This run uses the IHP SG13G2 PDK with a modified .lib file. The gates' delay, capacitance and power values were changed, so the results differ from those of the original IHP SG13G2. The other PDK files (.lef, .gds, wire RC) are unchanged.

File: config.mk
export PLATFORM = ihp-sg13g2
export DESIGN_NAME = x9_sequencer_flat
export DESIGN_NICKNAME = d
export VERILOG_FILES = /design/src/rtl/x9_sequencer_if.sv /design/src/rtl/x9_sequencer.sv /design/src/flat_wrapper.sv
export SDC_FILE = /design/constraint.sdc
export NUM_CORES = 1
export LEC_CHECK = 0
export BUFFER_PORTS_ARGS = -buffer_cell sg13g2_buf_1
export CAP_MARGIN = 40
export CORE_ASPECT_RATIO = 1.75
export CORE_MARGIN = 25
export CORE_UTILIZATION = 53
export DETAILED_ROUTE_END_ITERATION = 8
export LIB_FILES = /design/modified/sg13g2_stdcell_typ_1p20V_25C.lib
export PLACE_DENSITY_LB_ADDON = 0.25
export SYNTH_ARGS = -nofsm -noshare
export SYNTH_HDL_FRONTEND = slang
export SYNTH_SLANG_ARGS = --single-unit
export TNS_END_PERCENT = 30
File: constraint.sdc
create_clock -name Clk -period 1.7 [get_ports Clk]
set_input_delay 0.51 -clock Clk [delete_from_list [all_inputs] [get_ports Clk]]
set_output_delay 0.51 -clock Clk [all_outputs]
set_load 0.005 [all_outputs]
File: src/rtl/x9_sequencer_if.sv
// rtl/x9_sequencer_if.sv - X9 sequencer bus: ROM, datapath, memory and control strobes
// The master side is the sequencer; the slave side is the surrounding core.
interface x9_sequencer_if #(
   parameter int PCW  = 10,
   parameter int IW   = 9,
   parameter int CNTW = 16
);
   logic            Start;
   logic [PCW-1:0]  StartAddr;
   logic [PCW-1:0]  EndAddr;
   logic [IW-1:0]   InstrIn;
   logic            AluFlag;
   logic [PCW-1:0]  BranchTarget;
   logic            MemAck;
   logic [PCW-1:0]  PC;
   logic [IW-1:0]   IR;
   logic            Flag;
   logic            RegWriteEn;
   logic            WbSel;
   logic            MemReq;
   logic            MemWe;
   logic            FlagLoad;
   logic            Busy;
   logic            Done;
   logic [CNTW-1:0] InstrCount;

   modport master (
      input  Start, StartAddr, EndAddr, InstrIn, AluFlag, BranchTarget, MemAck,
      output PC, IR, Flag, RegWriteEn, WbSel, MemReq, MemWe, FlagLoad, Busy, Done, InstrCount
   );

   modport slave (
      output Start, StartAddr, EndAddr, InstrIn, AluFlag, BranchTarget, MemAck,
      input  PC, IR, Flag, RegWriteEn, WbSel, MemReq, MemWe, FlagLoad, Busy, Done, InstrCount
   );
endinterface

File: src/rtl/x9_sequencer.sv
// rtl/x9_sequencer.sv - multi-cycle fetch/exec/mem/wb sequencer for the X9 core
// Owns PC, IR, branch flag and the retired-instruction counter.
module x9_sequencer #(
   parameter int PCW  = 10,
   parameter int IW   = 9,
   parameter int CNTW = 16
) (
   input  logic Clk,
   input  logic Reset_n,
   x9_sequencer_if.master bus
);
   typedef enum logic [2:0] {IDLE, FETCH, EXEC, MEM, WB, DONE} state_t;

   state_t          state, state_nx;
   logic [PCW-1:0]  pc, pc_nx, pc_inc;
   logic [IW-1:0]   ir, ir_nx;
   logic            flag, flag_nx;
   logic [CNTW-1:0] cnt, cnt_nx, cnt_ret;
   logic [4:0]      op;
   logic            is_lb, is_sb, is_beq, is_bne, is_cmp;
   logic            regwrite, wbsel, memreq, memwe, flagload, busy, done;

   assign op     = ir[IW-1:IW-5];
   assign is_lb  = (op == 5'b00011);
   assign is_sb  = (op == 5'b00100);
   assign is_beq = (op == 5'b00101);
   assign is_bne = (op == 5'b00110);
   assign is_cmp = (op == 5'b01101) || (op == 5'b01110);

   assign pc_inc  = pc + PCW'(1);
   assign cnt_ret = (&cnt) ? cnt : cnt + CNTW'(1);

   always_ff @(posedge Clk or negedge Reset_n) begin
      if (!Reset_n) state <= IDLE;
      else          state <= state_nx;
   end

   always_ff @(posedge Clk or negedge Reset_n) begin
      if (!Reset_n) begin
         pc   <= '0;
         ir   <= '0;
         flag <= 1'b0;
         cnt  <= '0;
      end else begin
         pc   <= pc_nx;
         ir   <= ir_nx;
         flag <= flag_nx;
         cnt  <= cnt_nx;
      end
   end

   // Strobes decode from state and IR only; inputs steer next-state values alone.
   always_comb begin
      state_nx = state;
      pc_nx    = pc;
      ir_nx    = ir;
      flag_nx  = flag;
      cnt_nx   = cnt;
      regwrite = 1'b0;
      wbsel    = 1'b0;
      memreq   = 1'b0;
      memwe    = 1'b0;
      flagload = 1'b0;
      busy     = 1'b0;
      done     = 1'b0;
      case (state)
         IDLE, DONE: begin
            done = (state == DONE);
            if (bus.Start) begin
               pc_nx    = bus.StartAddr;
               flag_nx  = 1'b0;
               cnt_nx   = '0;
               state_nx = FETCH;
            end
         end
         FETCH: begin
            busy = 1'b1;
            if (pc == bus.EndAddr) begin
               state_nx = DONE;
            end else begin
               ir_nx    = bus.InstrIn;
               state_nx = EXEC;
            end
         end
         EXEC: begin
            busy     = 1'b1;
            flagload = is_cmp;
            if (is_cmp) begin
               flag_nx  = bus.AluFlag;
               pc_nx    = pc_inc;
               cnt_nx   = cnt_ret;
               state_nx = FETCH;
            end else if (is_beq || is_bne) begin
               pc_nx    = ((is_beq && flag) || (is_bne && !flag)) ? bus.BranchTarget : pc_inc;
               cnt_nx   = cnt_ret;
               state_nx = FETCH;
            end else if (is_lb || is_sb) begin
               state_nx = MEM;
            end else begin
               state_nx = WB;
            end
         end
         MEM: begin
            busy   = 1'b1;
            memreq = 1'b1;
            memwe  = is_sb;
            if (bus.MemAck) begin
               if (is_sb) begin
                  pc_nx    = pc_inc;
                  cnt_nx   = cnt_ret;
                  state_nx = FETCH;
               end else begin
                  state_nx = WB;
               end
            end
         end
         WB: begin
            busy     = 1'b1;
            regwrite = 1'b1;
            wbsel    = is_lb;
            pc_nx    = pc_inc;
            cnt_nx   = cnt_ret;
            state_nx = FETCH;
         end
         default: state_nx = IDLE;
      endcase
   end

   assign bus.PC         = pc;
   assign bus.IR         = ir;
   assign bus.Flag       = flag;
   assign bus.InstrCount = cnt;
   assign bus.RegWriteEn = regwrite;
   assign bus.WbSel      = wbsel;
   assign bus.MemReq     = memreq;
   assign bus.MemWe      = memwe;
   assign bus.FlagLoad   = flagload;
   assign bus.Busy       = busy;
   assign bus.Done       = done;
endmodule

File: src/flat_wrapper.sv
// flat-port wrapper written by rule: the top's interface ports become plain ports
module x9_sequencer_flat 
#(
   parameter int PCW  = 10,
   parameter int IW   = 9,
   parameter int CNTW = 16
)
  (Clk, Reset_n, bus_Start, bus_StartAddr, bus_EndAddr, bus_InstrIn, bus_AluFlag, bus_BranchTarget, bus_MemAck, bus_PC, bus_IR, bus_Flag, bus_RegWriteEn, bus_WbSel, bus_MemReq, bus_MemWe, bus_FlagLoad, bus_Busy, bus_Done, bus_InstrCount);
  x9_sequencer_if #(.PCW(PCW), .IW(IW), .CNTW(CNTW)) bus_i ();
  input  logic Clk;
  input  logic Reset_n;
  input wire logic [$bits(bus_i.Start)-1:0] bus_Start;
  input wire logic [$bits(bus_i.StartAddr)-1:0] bus_StartAddr;
  input wire logic [$bits(bus_i.EndAddr)-1:0] bus_EndAddr;
  input wire logic [$bits(bus_i.InstrIn)-1:0] bus_InstrIn;
  input wire logic [$bits(bus_i.AluFlag)-1:0] bus_AluFlag;
  input wire logic [$bits(bus_i.BranchTarget)-1:0] bus_BranchTarget;
  input wire logic [$bits(bus_i.MemAck)-1:0] bus_MemAck;
  output wire logic [$bits(bus_i.PC)-1:0] bus_PC;
  output wire logic [$bits(bus_i.IR)-1:0] bus_IR;
  output wire logic [$bits(bus_i.Flag)-1:0] bus_Flag;
  output wire logic [$bits(bus_i.RegWriteEn)-1:0] bus_RegWriteEn;
  output wire logic [$bits(bus_i.WbSel)-1:0] bus_WbSel;
  output wire logic [$bits(bus_i.MemReq)-1:0] bus_MemReq;
  output wire logic [$bits(bus_i.MemWe)-1:0] bus_MemWe;
  output wire logic [$bits(bus_i.FlagLoad)-1:0] bus_FlagLoad;
  output wire logic [$bits(bus_i.Busy)-1:0] bus_Busy;
  output wire logic [$bits(bus_i.Done)-1:0] bus_Done;
  output wire logic [$bits(bus_i.InstrCount)-1:0] bus_InstrCount;
  assign bus_i.Start = bus_Start;
  assign bus_i.StartAddr = bus_StartAddr;
  assign bus_i.EndAddr = bus_EndAddr;
  assign bus_i.InstrIn = bus_InstrIn;
  assign bus_i.AluFlag = bus_AluFlag;
  assign bus_i.BranchTarget = bus_BranchTarget;
  assign bus_i.MemAck = bus_MemAck;
  assign bus_PC = bus_i.PC;
  assign bus_IR = bus_i.IR;
  assign bus_Flag = bus_i.Flag;
  assign bus_RegWriteEn = bus_i.RegWriteEn;
  assign bus_WbSel = bus_i.WbSel;
  assign bus_MemReq = bus_i.MemReq;
  assign bus_MemWe = bus_i.MemWe;
  assign bus_FlagLoad = bus_i.FlagLoad;
  assign bus_Busy = bus_i.Busy;
  assign bus_Done = bus_i.Done;
  assign bus_InstrCount = bus_i.InstrCount;
  x9_sequencer #(.PCW(PCW), .IW(IW), .CNTW(CNTW)) u_core (.Clk(Clk), .Reset_n(Reset_n), .bus(bus_i));
endmodule
File: ihp-sg13g2_excerpts/config.mk
# From ihp-sg13g2/config.mk (excerpt)
# The design's config.mk overrides what is set with ?=.
export DONT_USE_CELLS += \
sg13g2_lgcp_1 \
sg13g2_sighold \
sg13g2_slgcp_1 \
sg13g2_dfrbp_2
export CORE_MARGIN ?= 17.5
export PLACE_DENSITY ?= 0.65
export MIN_ROUTING_LAYER    ?= Metal2
export MAX_ROUTING_LAYER    ?= Metal5
File: ihp-sg13g2_excerpts/tech.lef
# From ihp-sg13g2/lef/sg13g2_tech.lef (excerpt)
LAYER Metal2
  TYPE ROUTING ;
  DIRECTION VERTICAL ;
  PITCH 0.48 ;
  WIDTH 0.20 ;
END Metal2
LAYER Metal3
  TYPE ROUTING ;
  DIRECTION HORIZONTAL ;
  PITCH 0.42 ;
  WIDTH 0.20 ;
END Metal3
LAYER Metal4
  TYPE ROUTING ;
  DIRECTION VERTICAL ;
  PITCH 0.48 ;
  WIDTH 0.20 ;
END Metal4
LAYER Metal5
  TYPE ROUTING ;
  DIRECTION HORIZONTAL ;
  PITCH 0.42 ;
  WIDTH 0.20 ;
END Metal5
# From ihp-sg13g2/lef/sg13g2_stdcell.lef (excerpt)
SITE CoreSite
  CLASS CORE ;
  SIZE 0.48 BY 3.78 ;
END CoreSite
File: ihp-sg13g2_excerpts/setRC.tcl
# From ihp-sg13g2/setRC.tcl (excerpt)
# Resistance in kohm and capacitance in pF, per um of wire. Final timing uses extracted values instead.
set_layer_rc -layer Metal2 -resistance 2.53519E-03 -capacitance 1.69121E-04
set_layer_rc -layer Metal3 -resistance 1.54329E-03 -capacitance 1.82832E-04
set_layer_rc -layer Metal4 -resistance 6.31424E-04 -capacitance 1.66454E-04
set_layer_rc -layer Metal5 -resistance 6.84051E-04 -capacitance 8.57431E-05
set_wire_rc -signal -resistance 2.07259E-03 -capacitance 1.73072E-04
set_wire_rc -clock -resistance 2.48603E-03 -capacitance 1.44812E-04
File: ihp-sg13g2_excerpts/modified/cells.lib
/* modified .lib (not the original values) */
/* An excerpt, not the whole library; the values are the modified ones that the flow read. Cells:
   for some kinds of gate, the type with the most instances after synthesis of the first run. It
   also covers part of the worst setup path after layout of the first run. Some of that path's arcs
   have their delay table, with only the index points near the path's slews and loads. The other
   tables are samples, cut to their first index points. Other cells, attributes and tables are
   omitted. */
/* /design/modified/sg13g2_stdcell_typ_1p20V_25C.lib (modified) */
library (sg13g2_stdcell_typ_1p20V_25C) {
  delay_model : table_lookup;
  capacitive_load_unit (1,pf);
  leakage_power_unit : "1pW";
  time_unit : "1ns";
  voltage_unit : "1V";
  input_threshold_pct_fall : 50;
  input_threshold_pct_rise : 50;
  nom_voltage : 1.2;
  output_threshold_pct_fall : 50;
  output_threshold_pct_rise : 50;
  slew_lower_threshold_pct_fall : 20;
  slew_lower_threshold_pct_rise : 20;
  slew_upper_threshold_pct_fall : 80;
  slew_upper_threshold_pct_rise : 80;
  power_lut_template (POWER_7x7ds1) {
    variable_1 : input_transition_time;
    variable_2 : total_output_net_capacitance;
  }
  lu_table_template (TIMING_DELAY_7x7ds1) {
    variable_1 : input_net_transition;
    variable_2 : total_output_net_capacitance;
  }
  power_lut_template (passive_POWER_7x1ds1) {
    variable_1 : input_transition_time;
  }
  cell (sg13g2_a21oi_1) {
    area : 9.072;
    cell_leakage_power : 116.767;
    pin (Y) {
      direction : "output";
      function : "!((A1*A2)+B1)";
      max_capacitance : 0.3;
      timing () {
        related_pin : "A1";
        timing_sense : negative_unate;
        timing_type : combinational;
        cell_rise (TIMING_DELAY_7x7ds1) {
          index_1 ("0.0186, 0.0966");
          index_2 ("0.001, 0.0234");
          values ( \
            "0.0539467, 0.205508", \
            "0.083545, 0.242836" \
          );
        }
      }
      internal_power () {
        related_pin : "B1";
        rise_power (POWER_7x7ds1) {
          index_1 ("0.0186, 0.0966");
          index_2 ("0.001, 0.0234, 0.039");
          values ( \
            "0.00182997, 0.00219508, 0.0021614", \
            "0.00178146, 0.00199201, 0.0020312" \
          );
        }
      }
    }
    pin (A1) {
      direction : "input";
      capacitance : 0.0037674;
      rise_capacitance : 0.0037324;
      fall_capacitance : 0.0038024;
    }
    pin (A2) {
      direction : "input";
      capacitance : 0.00381186;
      rise_capacitance : 0.00386977;
      fall_capacitance : 0.00375395;
    }
    pin (B1) {
      direction : "input";
      capacitance : 0.00359786;
      rise_capacitance : 0.003686;
      fall_capacitance : 0.00350974;
    }
  }
  cell (sg13g2_and2_1) {
    area : 9.072;
    cell_leakage_power : 89.4465;
    pin (X) {
      direction : "output";
      function : "(A*B)";
      max_capacitance : 0.3;
    }
    pin (A) {
      direction : "input";
      capacitance : 0.00322905;
      rise_capacitance : 0.00323135;
      fall_capacitance : 0.00322674;
    }
    pin (B) {
      direction : "input";
      capacitance : 0.00322087;
      rise_capacitance : 0.00328866;
      fall_capacitance : 0.00315308;
    }
  }
  cell (sg13g2_and3_1) {
    area : 12.7008;
    pin (X) {
      direction : "output";
      function : "(A*B*C)";
      max_capacitance : 0.3;
      timing () {
        related_pin : "C";
        timing_sense : positive_unate;
        timing_type : combinational;
        cell_rise (TIMING_DELAY_7x7ds1) {
          index_1 ("0.0966, 0.174");
          index_2 ("0.001, 0.0234, 0.039");
          values ( \
            "0.16764, 0.264174, 0.320064", \
            "0.194029, 0.292415, 0.348625" \
          );
        }
      }
    }
    pin (A) {
      direction : "input";
      capacitance : 0.00322036;
      rise_capacitance : 0.00321132;
      fall_capacitance : 0.00322939;
    }
    pin (B) {
      direction : "input";
      capacitance : 0.0031933;
      rise_capacitance : 0.00324679;
      fall_capacitance : 0.00313981;
    }
    pin (C) {
      direction : "input";
      capacitance : 0.00320355;
      rise_capacitance : 0.00327229;
      fall_capacitance : 0.0031348;
    }
  }
  cell (sg13g2_buf_1) {
    area : 7.2576;
    pin (X) {
      direction : "output";
      function : "A";
      max_capacitance : 0.3;
      timing () {
        related_pin : "A";
        timing_sense : positive_unate;
        timing_type : combinational;
        cell_rise (TIMING_DELAY_7x7ds1) {
          index_1 ("0.0186, 0.0966");
          index_2 ("0.001, 0.0234");
          values ( \
            "0.0511919, 0.118774", \
            "0.0854635, 0.153705" \
          );
        }
      }
    }
    pin (A) {
      direction : "input";
      capacitance : 0.00224076;
      rise_capacitance : 0.0022698;
      fall_capacitance : 0.00221171;
    }
  }
  cell (sg13g2_buf_2) {
    area : 9.072;
    cell_leakage_power : 188.807;
    pin (X) {
      direction : "output";
      function : "A";
      max_capacitance : 0.6;
    }
    pin (A) {
      direction : "input";
      capacitance : 0.00259307;
      rise_capacitance : 0.00263637;
      fall_capacitance : 0.00254976;
    }
  }
  cell (sg13g2_dfrbpq_1) {
    area : 48.9888;
    cell_leakage_power : 439.044;
    pin (Q) {
      direction : "output";
      function : "IQ";
      max_capacitance : 0.3;
    }
    pin (CLK) {
      direction : "input";
      capacitance : 0.00304665;
      rise_capacitance : 0.00326629;
      fall_capacitance : 0.0027904;
      internal_power () {
        rise_power (passive_POWER_7x1ds1) {
          index_1 ("0.0186, 0.0966");
          values ( \
            "0.00950025, 0.00916803" \
          );
        }
      }
    }
    pin (D) {
      direction : "input";
      capacitance : 0.00156158;
      rise_capacitance : 0.00155048;
      fall_capacitance : 0.00157269;
    }
    pin (RESET_B) {
      direction : "input";
      capacitance : 0.00559533;
      rise_capacitance : 0.00560625;
      fall_capacitance : 0.00558622;
    }
    ff (IQ,IQN) {
      clear : "RESET_B'";
      clocked_on : "CLK";
      next_state : "D";
    }
  }
  cell (sg13g2_dfrbpq_2) {
    area : 50.8032;
    pin (Q) {
      direction : "output";
      function : "IQ";
      max_capacitance : 0.6;
      timing () {
        related_pin : "CLK";
        timing_sense : non_unate;
        timing_type : rising_edge;
        cell_rise (TIMING_DELAY_7x7ds1) {
          index_1 ("0.0186, 0.0966");
          index_2 ("0.001, 0.0468");
          values ( \
            "0.221072, 0.315803", \
            "0.270637, 0.365356" \
          );
        }
      }
    }
    pin (CLK) {
      direction : "input";
      capacitance : 0.00305697;
      rise_capacitance : 0.00327698;
      fall_capacitance : 0.00280028;
    }
    pin (D) {
      direction : "input";
      capacitance : 0.00156561;
      rise_capacitance : 0.00155466;
      fall_capacitance : 0.00157656;
    }
    pin (RESET_B) {
      direction : "input";
      capacitance : 0.00564379;
      rise_capacitance : 0.00565519;
      fall_capacitance : 0.0056343;
    }
    ff (IQ,IQN) {
      clear : "RESET_B'";
      clocked_on : "CLK";
      next_state : "D";
    }
  }
  cell (sg13g2_inv_1) {
    area : 5.4432;
    cell_leakage_power : 76.8639;
    pin (Y) {
      direction : "output";
      function : "!(A)";
      max_capacitance : 0.3;
      timing () {
        related_pin : "A";
        timing_sense : negative_unate;
        timing_type : combinational;
        cell_rise (TIMING_DELAY_7x7ds1) {
          index_1 ("0.0186, 0.0966, 0.174");
          index_2 ("0.001, 0.0234");
          values ( \
            "0.0195365, 0.0806521", \
            "0.0378417, 0.12101", \
            "0.0469863, 0.152978" \
          );
        }
      }
    }
    pin (A) {
      direction : "input";
      capacitance : 0.00335492;
      rise_capacitance : 0.00341546;
      fall_capacitance : 0.00329438;
    }
  }
  cell (sg13g2_mux2_1) {
    area : 18.144;
    cell_leakage_power : 187.218;
    pin (X) {
      direction : "output";
      function : "(!S*A0)+(S*A1)";
      max_capacitance : 0.3;
      timing () {
        related_pin : "A0";
        timing_sense : positive_unate;
        timing_type : combinational;
        cell_rise (TIMING_DELAY_7x7ds1) {
          index_1 ("0.0186, 0.0966, 0.174");
          index_2 ("0.001, 0.0234");
          values ( \
            "0.0987584, 0.187037", \
            "0.143152, 0.231846", \
            "0.173361, 0.263172" \
          );
        }
      }
    }
    pin (A0) {
      direction : "input";
      capacitance : 0.00316983;
      rise_capacitance : 0.00321823;
      fall_capacitance : 0.00312141;
    }
    pin (A1) {
      direction : "input";
      capacitance : 0.00328846;
      rise_capacitance : 0.00333667;
      fall_capacitance : 0.00324024;
    }
    pin (S) {
      direction : "input";
      capacitance : 0.00575735;
      rise_capacitance : 0.00581011;
      fall_capacitance : 0.00570459;
    }
  }
  cell (sg13g2_nand2_1) {
    area : 7.2576;
    cell_leakage_power : 95.0574;
    pin (Y) {
      direction : "output";
      function : "!(A*B)";
      max_capacitance : 0.3;
    }
    pin (A) {
      direction : "input";
      capacitance : 0.0032611;
      rise_capacitance : 0.00330823;
      fall_capacitance : 0.00321397;
    }
    pin (B) {
      direction : "input";
      capacitance : 0.00336528;
      rise_capacitance : 0.00349851;
      fall_capacitance : 0.00323203;
    }
  }
  cell (sg13g2_nand2b_1) {
    area : 9.072;
    pin (Y) {
      direction : "output";
      function : "!(!A_N*B)";
      max_capacitance : 0.3;
      timing () {
        related_pin : "B";
        timing_sense : negative_unate;
        timing_type : combinational;
        cell_fall (TIMING_DELAY_7x7ds1) {
          index_1 ("0.0966, 0.174, 0.3294");
          index_2 ("0.001, 0.0234");
          values ( \
            "0.0758497, 0.208278", \
            "0.0935281, 0.24655", \
            "0.116569, 0.309715" \
          );
        }
      }
    }
    pin (A_N) {
      direction : "input";
      capacitance : 0.00253366;
      rise_capacitance : 0.00256747;
      fall_capacitance : 0.00249985;
    }
    pin (B) {
      direction : "input";
      capacitance : 0.00341867;
      rise_capacitance : 0.00355239;
      fall_capacitance : 0.00328496;
    }
  }
  cell (sg13g2_nor2_1) {
    area : 7.2576;
    cell_leakage_power : 58.8757;
    pin (Y) {
      direction : "output";
      function : "!(A+B)";
      max_capacitance : 0.3;
    }
    pin (A) {
      direction : "input";
      capacitance : 0.00413532;
      rise_capacitance : 0.00409656;
      fall_capacitance : 0.00417408;
    }
    pin (B) {
      direction : "input";
      capacitance : 0.00396992;
      rise_capacitance : 0.00407017;
      fall_capacitance : 0.00386966;
    }
  }
  cell (sg13g2_nor2_2) {
    area : 10.8864;
    pin (Y) {
      direction : "output";
      function : "!(A+B)";
      max_capacitance : 0.3;
      timing () {
        related_pin : "B";
        timing_sense : negative_unate;
        timing_type : combinational;
        cell_rise (TIMING_DELAY_7x7ds1) {
          index_1 ("0.0966, 0.174, 0.3294");
          index_2 ("0.0234, 0.039");
          values ( \
            "0.122583, 0.165531", \
            "0.148684, 0.195431", \
            "0.188597, 0.245352" \
          );
        }
      }
    }
    pin (A) {
      direction : "input";
      capacitance : 0.00789252;
      rise_capacitance : 0.00783034;
      fall_capacitance : 0.00795469;
    }
    pin (B) {
      direction : "input";
      capacitance : 0.00762188;
      rise_capacitance : 0.00782152;
      fall_capacitance : 0.00742221;
    }
  }
  cell (sg13g2_o21ai_1) {
    area : 9.072;
    cell_leakage_power : 105.111;
    pin (Y) {
      direction : "output";
      function : "!((A1+A2)*B1)";
      max_capacitance : 0.3;
      timing () {
        related_pin : "A1";
        timing_sense : negative_unate;
        timing_type : combinational;
        cell_rise (TIMING_DELAY_7x7ds1) {
          index_1 ("0.0186, 0.0966, 0.174");
          index_2 ("0.001, 0.0234, 0.039");
          values ( \
            "0.062831, 0.210209, 0.311125", \
            "0.0896274, 0.24067, 0.341852", \
            "0.107051, 0.266739, 0.368291" \
          );
        }
      }
      internal_power () {
        related_pin : "B1";
        rise_power (POWER_7x7ds1) {
          index_1 ("0.0186, 0.0966, 0.174");
          index_2 ("0.001, 0.0234, 0.039");
          values ( \
            "0.00126008, 0.0016422, 0.00163653", \
            "0.00114597, 0.00146658, 0.00149558", \
            "0.00125629, 0.00135895, 0.00146041" \
          );
        }
      }
    }
    pin (A1) {
      direction : "input";
      capacitance : 0.00411329;
      rise_capacitance : 0.0042263;
      fall_capacitance : 0.00400028;
    }
    pin (A2) {
      direction : "input";
      capacitance : 0.00407553;
      rise_capacitance : 0.0043036;
      fall_capacitance : 0.00384747;
    }
    pin (B1) {
      direction : "input";
      capacitance : 0.00391575;
      rise_capacitance : 0.00402554;
      fall_capacitance : 0.00380596;
    }
  }
  cell (sg13g2_or2_1) {
    area : 9.072;
    cell_leakage_power : 72.3838;
    pin (X) {
      direction : "output";
      function : "(A+B)";
      max_capacitance : 0.3;
      timing () {
        related_pin : "A";
        timing_sense : positive_unate;
        timing_type : combinational;
        cell_rise (TIMING_DELAY_7x7ds1) {
          index_1 ("0.0186, 0.0966, 0.174");
          index_2 ("0.001, 0.0234");
          values ( \
            "0.0479117, 0.10399", \
            "0.0795008, 0.136024", \
            "0.0998725, 0.157134" \
          );
        }
      }
    }
    pin (A) {
      direction : "input";
      capacitance : 0.00271563;
      rise_capacitance : 0.00270523;
      fall_capacitance : 0.00272601;
    }
    pin (B) {
      direction : "input";
      capacitance : 0.00252683;
      rise_capacitance : 0.00258386;
      fall_capacitance : 0.0024698;
    }
  }
  cell (sg13g2_xnor2_1) {
    area : 14.5152;
    cell_leakage_power : 122.703;
    pin (Y) {
      direction : "output";
      function : "!(A^B)";
      max_capacitance : 0.3;
      timing () {
        related_pin : "A";
        timing_sense : non_unate;
        timing_type : combinational;
        cell_rise (TIMING_DELAY_7x7ds1) {
          index_1 ("0.0186, 0.0966, 0.174");
          index_2 ("0.001, 0.0234, 0.039");
          values ( \
            "0.0538521, 0.184551, 0.273584", \
            "0.0811184, 0.216397, 0.30579", \
            "0.0980567, 0.243903, 0.334069" \
          );
        }
      }
    }
    pin (A) {
      direction : "input";
      capacitance : 0.00652128;
      rise_capacitance : 0.00655978;
      fall_capacitance : 0.00648278;
    }
    pin (B) {
      direction : "input";
      capacitance : 0.00590244;
      rise_capacitance : 0.00592715;
      fall_capacitance : 0.00587773;
    }
  }
}
(results with the modified .lib)
The excerpt's cells in the synthesized netlist of the first run:

Cells by type
* dfrbpq_1: count 39, area of all instances 1910.6 um^2
* o21ai_1: count 33, area of all instances 299.4 um^2
* a21oi_1: count 18, area of all instances 163.3 um^2
* nand2_1: count 17, area of all instances 123.4 um^2
* nor2_1: count 16, area of all instances 116.1 um^2
* inv_1: count 16, area of all instances 87.1 um^2
* and2_1: count 11, area of all instances 99.8 um^2
* xnor2_1: count 10, area of all instances 145.2 um^2
* mux2_1: count 9, area of all instances 163.3 um^2
* buf_2: count 8, area of all instances 72.6 um^2
* nand2b_1: count 7, area of all instances 63.5 um^2
* or2_1: count 7, area of all instances 63.5 um^2
* and3_1: count 5, area of all instances 63.5 um^2
* buf_1: count 1, area of all instances 7.3 um^2
* other types (20): count 91, area of all instances 1081.0 um^2
* all cells: count 288, area of all instances 4459.4 um^2

Cell delays on the worst setup path of the routed design of the first run:

With extracted wires. A load is pins plus wire; the timer also models wire resistance, so a delay can differ from the table's value at that load.

* kind: reg-to-output
* launch clock arrival: 0.2342 ns

Arc by arc
* dfrbpq_2: arc CLK to Q, edge in and out rise to rise, input wire delay 0.0000 ns, input slew 0.0472 ns, fanout 5, load 0.0370 pF, cell delay 0.3133 ns
* nand2b_1: arc B to Y, edge in and out rise to fall, input wire delay 0.0003 ns, input slew 0.1128 ns, fanout 2, load 0.0158 pF, cell delay 0.1696 ns
* nor2_2: arc B to Y, edge in and out fall to rise, input wire delay 0.0003 ns, input slew 0.1359 ns, fanout 4, load 0.0249 pF, cell delay 0.1401 ns
* and3_1: arc C to X, edge in and out rise to rise, input wire delay 0.0003 ns, input slew 0.1199 ns, fanout 2, load 0.0078 pF, cell delay 0.2052 ns
* buf_1: arc A to X, edge in and out rise to rise, input wire delay 0.0001 ns, input slew 0.0635 ns, fanout 1, load 0.0096 pF, cell delay 0.0968 ns

* arrival: 1.1604 ns
* required time: 1.1900 ns
* path slack: 0.0296 ns

(results with the modified .lib)
==> results of run 1 <==
## worst paths after layout
path                            cells after the start                        to  slack [ns]                     start
worst max-delay path                                4              bus_FlagLoad        0.03           u_core.state[1]
min in group asynchronous                           1          u_core.bus.PC[8]        0.74                   Reset_n
worst min-delay path                                2  u_core.bus.InstrCount[2]        0.39  u_core.bus.InstrCount[2]
worst min register to register                      2  u_core.bus.InstrCount[2]        0.39  u_core.bus.InstrCount[2]
worst max register to register                      8          u_core.bus.PC[7]        0.10           u_core.state[2]
max in group asynchronous                           2  u_core.bus.InstrCount[1]        0.65                   Reset_n
## power by group
part / switching, mW / internal [mW]
Combinational: 1.12 / 0.771
Sequential: 0.245 / 1.44
Clock: 0.214 / 0.200
## flip-flops by register name, summed over array words and instances (netlist names)
signal / cells
u_core.bus.PC: 10
u_core.bus.InstrCount: 16
u_core.state: 3
u_core.bus.Flag: 1
u_core.bus.IR: 9
## through the flow
step | power [mW] | instances | TNS [ns]
finish | 3.98 | 429 | 0
global placement | 3.39 | 409 | 0
floorplan | 2.81 | 288 | 0
detailed placement | 3.44 | 409 | 0
global route | 4.28 | 429 | -0.205
CTS | 3.88 | 421 | 0
## cells in the final DEF (no fill, tap or decap), drive strengths merged
cell type / n
or2: 7
nor2: 16
nor4: 7
buf: 154
nand3: 11
a21oi: 20
a22oi: 10
inv: 17
and2: 11
nand4: 9
nand3b: 6
a21o: 8
and4: 5
dfrbpq: 39
a221oi: 8
or3: 1
or4: 1
mux2: 9
xnor2: 10
xor2: 2
and3: 5
nor3: 11
nand2: 17
nor2b: 4
nand2b: 8
o21ai: 33
## area by class of cell
type,count,area (sq um)
Fill cell,416,2410
Multi-Input combinational cell,219,2340
Sequential cell,39,1920
Timing Repair Buffer,145,1140
Clock buffer,9,131
Inverter,16,88.9
Clock inverter,1,5.44
## kinds of logic (layout without fill, tap and decap cells)
kind of cell	count (synthesis)	after routing	synth area share [%]
muxes	9	9	3.66
DFF	39	39	42.8
xor gates and xnor gates	12	12	3.91
and+or+nand+nor	119	119	25.9
AOI/OAI and AO/OA	79	79	18.3
buffers and inverters	30	171	5.37
## worst reg2reg max path, stage delays in order, from the launching register on
cell	delay (ns)
sg13g2_dfrbpq_2	0.27
sg13g2_buf_1	0.11
sg13g2_nand2b_2	0.17
sg13g2_a221oi_1	0.28
sg13g2_nand2b_2	0.21
sg13g2_buf_4	0.14
sg13g2_buf_4	0.14
sg13g2_o21ai_1	0.07
sg13g2_o21ai_1	0.04
## repair_timing
item                                    in CTS  in global routing
pin swaps                                    1                  6
gates resized for setup                      6                 18
endpoints found under the setup margin       3                 27
setup buffers                                2                  8
## routing by layer
layer	GRT usage [%]	up-vias	routed length, um
Metal3	10.5	130	4530
Metal4	0.140	0	870
Metal5	0	-	0
Metal2	21.8	1225	6020
Metal1	-	1353	-
==> run_results.csv, run 1 <==
group,metric,value,unit
sta,setup_repair_after_global_routing_missed_its_margin,"true",
global_route,grt_max_degree,9,
layout,postLayoutCellArea,0.00563,sq mm
setup_path,cp_max_fo,5,
setup_path,critical_path.endpoint_type,"output pin",
route,drt-wirelength-per-cell,26.6,um
logic_synthesis,post-synth-top-area-fraction,42.8,%
layout,final_util,70.0,%
route,postRouteAntennaNets,0,
logic_synthesis,synth_top_cell_by_area,"sg13g2_dfrbpq_1",
floorplanning,die_height,171,um
floorplanning,fp.coreArea,0.00804,sq mm
logic_synthesis,syn-num-nets,332,
logic_synthesis,synthDistinctLibCells,34,
setup_path,crit_path_top_delay_cell,"sg13g2_dfrbpq_2",
sta,whs,0.394,ns
layout,final_layout_size_suffix_gt1_share,12.1,%
sta,min_period_over_period,98.3,%
placement,finalWeightedCongestion,0.542,
sta,worst_clock_skew,0.00638,ns
clocking,clock_tree.buffer_depth,2,
floorplanning,well_tap_count,0,
placement,dp_worst_setup_slack,0.0444,ns
setup_path,critical_path_required,1.19,ns
sta,pins_over_their_fanout_limit,0,
setup_path,critical_path.max_stage_delay,0.31,ns
clocking,cts.root.buffer_cell,"sg13g2_buf_4",
global_route,antenna_violations_before_repair,0,
logic_synthesis,synth_ff_type,"sg13g2_dfrbpq_1",
clocking,cts_tree,"done",
setup_path,startpoint_type,"flop",
setup_path,cp_num_buf_inv,1,
pwr,power_density,708,mW/mm^2
placement,detailed_place.area,0.00534,sq mm
sta,post-route-worst-setup-slack,0.0296,ns
floorplanning,floorplan.initialDensity,55.4,%
placement,port-buffer-count,86,
logic_synthesis,seq_cells_post_synth,39,
sta,finalHoldViolations,0,
clocking,hold_buffers,0,
logic_synthesis,yosys_warnings,1,
logic_synthesis,post_synth_most_frequent_cells,"sg13g2_dfrbpq_1, sg13g2_o21ai_1, sg13g2_a21oi_1",
outcome,status,"finished, final reports clean",
pwr,vdd_ir_drop_max,8.43,mV
clocking,clk_latency,0.23,ns
global_route,globalRouteOverflowTotal,0,
route,detailroute.via_count,2708,
logic_synthesis,synth-seq-area-share,42.8,%
logic_synthesis,post-synth-top-count-cell,"sg13g2_dfrbpq_1",
floorplanning,floorplan.die.width,119,um
floorplanning,design.die.area,0.0204,sq mm
route,drt_iter0_markers,171,
layout,final_nets,474,
layout,syn2layout_area_growth,26.2,%
sta,worst_slew_pin_slew,0.273,ns
global_route,vias_in_the_first_global_route,2560,
logic_synthesis,post_synth.cell_area_avg,15.5,sq um
sta,max_freq,599,MHz
route,drt_pass1_iterations,4,
pwr,p_leak,157,nW
sta,min_period,1.67,ns
logic_synthesis,netlist_area,0.00446,sq mm
setup_path,critPathArrivalTime,1.16,ns
sta,timing.final.max_slew_violations,0,
clocking,clkTransAtPathRegs,0.05,ns
clocking,cts-buffers-inserted,9,
hold_path,hold_class,"flop to flop",
run,maxCapViolCount,0,
route,via_per_inst,6.31,
global_route,first_pass_grt_wire_length,17300,um
setup_path,timing.critical_path.cells,"nand2b_1 -> nor2_2 -> and3_1 -> buf_1",
placement,dp_hpwl,9300,um
route,totalWireLength,11400,um
floorplanning,row_count,31,
floorplanning,ioPinCount,87,
logic_synthesis,post_synth_main_area_contributors,"sg13g2_dfrbpq_1, sg13g2_o21ai_1, sg13g2_a21oi_1",
sta,maxSlewHeadroom,89.1,%
global_route,global_route.usage.total,7.76,%
setup_path,setup.worst_path.class,"flop to output pin",
setup_path,worst_path_dominant_cell_family,"simple AND/OR/NAND/NOR gates",
layout,n_antenna_cell,0,
route,route.detailed.drc,0,
sta,setup_viol_count_final,0,
clocking,numClockSinks,39,
logic_synthesis,synthesis.instances,288,
clocking,cts-htree-levels,3,
(Power assumes the default switching activity.)
==> inputs of run 2 (changes only) <==
Settings changed: CELL_PAD_IN_SITES_DETAIL_PLACEMENT set to 1, CELL_PAD_IN_SITES_GLOBAL_PLACEMENT set to 1, CORE_UTILIZATION 53 to 36.
Clock period 1.7 ns to 1.4 ns, I/O delays scaled along.
(results with the modified .lib)
==> run 2 against run 1 <==
The flow now finishes with violations (negative setup slack); clock-buffer cell count up 4; combinational power increased by 77%; register-to-register slack got worse by 0.24 ns; first-iteration DRC count grew 5.3%; sequential share of layout area shrank 5.0 points; total power increased by 55%; worst setup slack worse by 0.18 ns; via count increased by 7.8%; clock power up 110%; utilization decreased by 14 points; critical path depth increased by 2.
==> run_results.csv, run 2 (same netlist as run 1, synthesis figures left out) <==
group,metric,value,unit
setup_path,timing.critical_path.cells,"buf_8 -> nand2b_2 -> nor2_2 -> buf_2 -> and3_1 -> buf_2",
route,drt-wirelength-per-cell,28.0,um
placement,cells_after_dpl,473,
setup_path,critical_path.endpoint_type,"output pin",
floorplanning,design.die.area,0.0265,sq mm
sta,setup_repair_after_global_routing_missed_its_margin,"true",
layout,area_of_all_sequential_standard_cells,0.00194,sq mm
setup_path,critical_path.max_stage_delay,0.28,ns
sta,maxSlewHeadroom,90.1,%
clocking,clkTransAtPathRegs,0.03,ns
sta,max_freq,646,MHz
route,drt_iter0_markers,180,
route,detailroute.via_count,2919,
outcome,violated_checks,"negative setup slack",
setup_path,critical-path-top-cell-by-count,"sg13g2_buf_2",
setup_path,setup.worst_path.class,"flop to output pin",
sta,worst_clock_skew,0.00661,ns
layout,layout.cells.most_common_list,"sg13g2_buf_1, sg13g2_o21ai_1, sg13g2_buf_8",
clocking,cts-buffers-inserted,9,
floorplanning,floorplan.die.width,134,um
sta,min_period_over_period,111,%
floorplanning,well_tap_count,0,
layout,final_layout_size_suffix_gt1_share,18.5,%
global_route,globalRouteOverflowTotal,0,
placement,port-buffer-count,86,
global_route,vias_in_the_first_global_route,2970,
sta,min_period,1.55,ns
hold_path,hold_class,"input pin to flop",
layout,layout.filler_cells,873,
pwr,power_density,928,mW/mm^2
layout,syn2layout_area_growth,49.4,%
setup_path,cp_max_fo,5,
clocking,cts.root.buffer_cell,"sg13g2_buf_8",
route,drt_pass1_iterations,4,
floorplanning,die_height,197,um
pwr,p_switching,2.30,mW
layout,largest_reg_flops,16,
sta,setup_viol_count_final,36,
pwr,comb_power_share,54.2,%
run,maxCapViolCount,0,
setup_path,critPathArrivalTime,1.13,ns
setup_path,crit_path_top_delay_cell,"sg13g2_dfrbpq_2",
route,route.layer.metal2.wl,8610,um
clocking,clk_latency,0.18,ns
sta,post-route-worst-setup-slack,-0.149,ns
sta,finalHoldViolations,0,
floorplanning,ioPinCount,87,
route,totalWireLength,14400,um
pwr,p_leak,285,nW
sta,worst_slew_pin_slew,0.248,ns
pwr,switching_share,37.3,%
layout,multi_input_comb_area,0.00243,sq mm
clocking,cts_tree,"done",
placement,finalWeightedCongestion,0.541,
route,postRouteAntennaNets,0,
clocking,cts-htree-levels,3,
sta,timing.final.max_slew_violations,0,
sta,pins_over_their_fanout_limit,0,
route,route.detailed.drc,0,
global_route,global_route.usage.total,7.46,%
setup_path,critical_path_required,0.98,ns
global_route,antenna_violations_before_repair,0,
pwr,p_clk_share,13.7,%
clocking,clock_tree.buffer_depth,2,
floorplanning,row_count,38,
floorplanning,fp.coreArea,0.0120,sq mm
layout,instances_no_fill,513,
pwr,p_int,3.88,mW
route,wl_metal3,5240,um
pwr,seq_power_share,32.1,%
setup_path,startpoint_type,"flop",
layout,n_antenna_cell,0,
global_route,grt_max_degree,9,
placement,dp_hpwl,11400,um
pwr,vdd_ir_drop_max,10.2,mV
layout,mostFrequentLayoutCell,"sg13g2_buf_1",
route,routed-wl-metal4,527,um
floorplanning,floorplan.initialDensity,37.2,%
clocking,numClockSinks,39,
global_route,first_pass_grt_wire_length,21300,um
layout,final_nets,554,
sta,setup_tns,-2.62,ns
outcome,status,"finished, violations left",
route,via_per_inst,5.69,
[run 2: changes by cell type in the layout (fill, tap and decap cells not counted), sizes merged]
cell,previous run,this run
buf,154,238
[run 2: power by group through the flow]
stage	Sequential, mW	Clock (mW)	Combinational, mW
final	1.99	0.847	3.35
after global routing	2.03	0.918	3.67
after CTS	1.98	0.869	3.06
after detailed placement	1.97	0	2.90
after global placement	1.96	0	2.81
after floorplan	1.98	0	1.48
[run 2: metal layers]
layer   GRT usage [%]  part of all wire, %  vias up
Metal1              -                    -     1530
Metal2           21.3                   60     1309
Metal3           9.69                   36       80
Metal4          0.121                  3.7        0
Metal5              0                    0        -
[run 2: what timing repair did]
action,in CTS,in global routing
setup buffers,15,15
pin swaps,7,13
hold buffers,0,0
gates resized for setup,28,18
hold endpoints to repair,0,0
setup endpoints to repair,42,44
[run 2: through the flow]
| stage | hold slack (ns) | cell area, sq um | utilization (%) | setup slack (ns) | total power, mW |
|---|---|---|---|---|---|
| 2_1_floorplan | 0.366 | 4510 | - | -0.0150 | 3.45 |
| 4_1_cts | 0.413 | 6450 | 53.8 | -0.156 | 5.91 |
| 6_report | 0.424 | 6660 | 55.6 | -0.149 | 6.19 |
| 3_3_place_gp | 0.405 | 6010 | 50.1 | -0.154 | 4.77 |
| 3_5_place_dp | 0.417 | 6010 | 50.1 | -0.226 | 4.87 |
| 5_1_grt | 0.431 | 6660 | 55.6 | -0.236 | 6.62 |
[run 2: worst paths after layout]
path                            slack (ns)                        end  cells past startpoint        startpoint
worst max-delay path                 -0.15               bus_FlagLoad                      6   u_core.state[2]
worst min-delay path                  0.42           u_core.bus.IR[6]                      3    bus_InstrIn[6]
worst max register to register       -0.14  u_core.bus.InstrCount[13]                     11   u_core.state[2]
worst min register to register        0.42           u_core.bus.IR[0]                      1  u_core.bus.IR[0]
max in group asynchronous             0.47           u_core.bus.PC[0]                      2           Reset_n
min in group asynchronous             0.62            u_core.bus.Flag                      1           Reset_n
[run 2: layout make-up]
cell class,instances,share of cell area [%]
Sequential cell,39,29.1
Clock buffer,13,3.62
Multi-Input combinational cell,219,36.5
Timing Repair Buffer,225,29.4
Inverter,16,1.31
Clock inverter,1,0.0817
[run 2: worst max-delay path, delay by kind of cell (launching register included)]
kind | cells | cell delay (ns)
flip-flops | 1 | 0.28
AND/OR/NAND/NOR | 3 | 0.38
buffers and inverters | 3 | 0.28
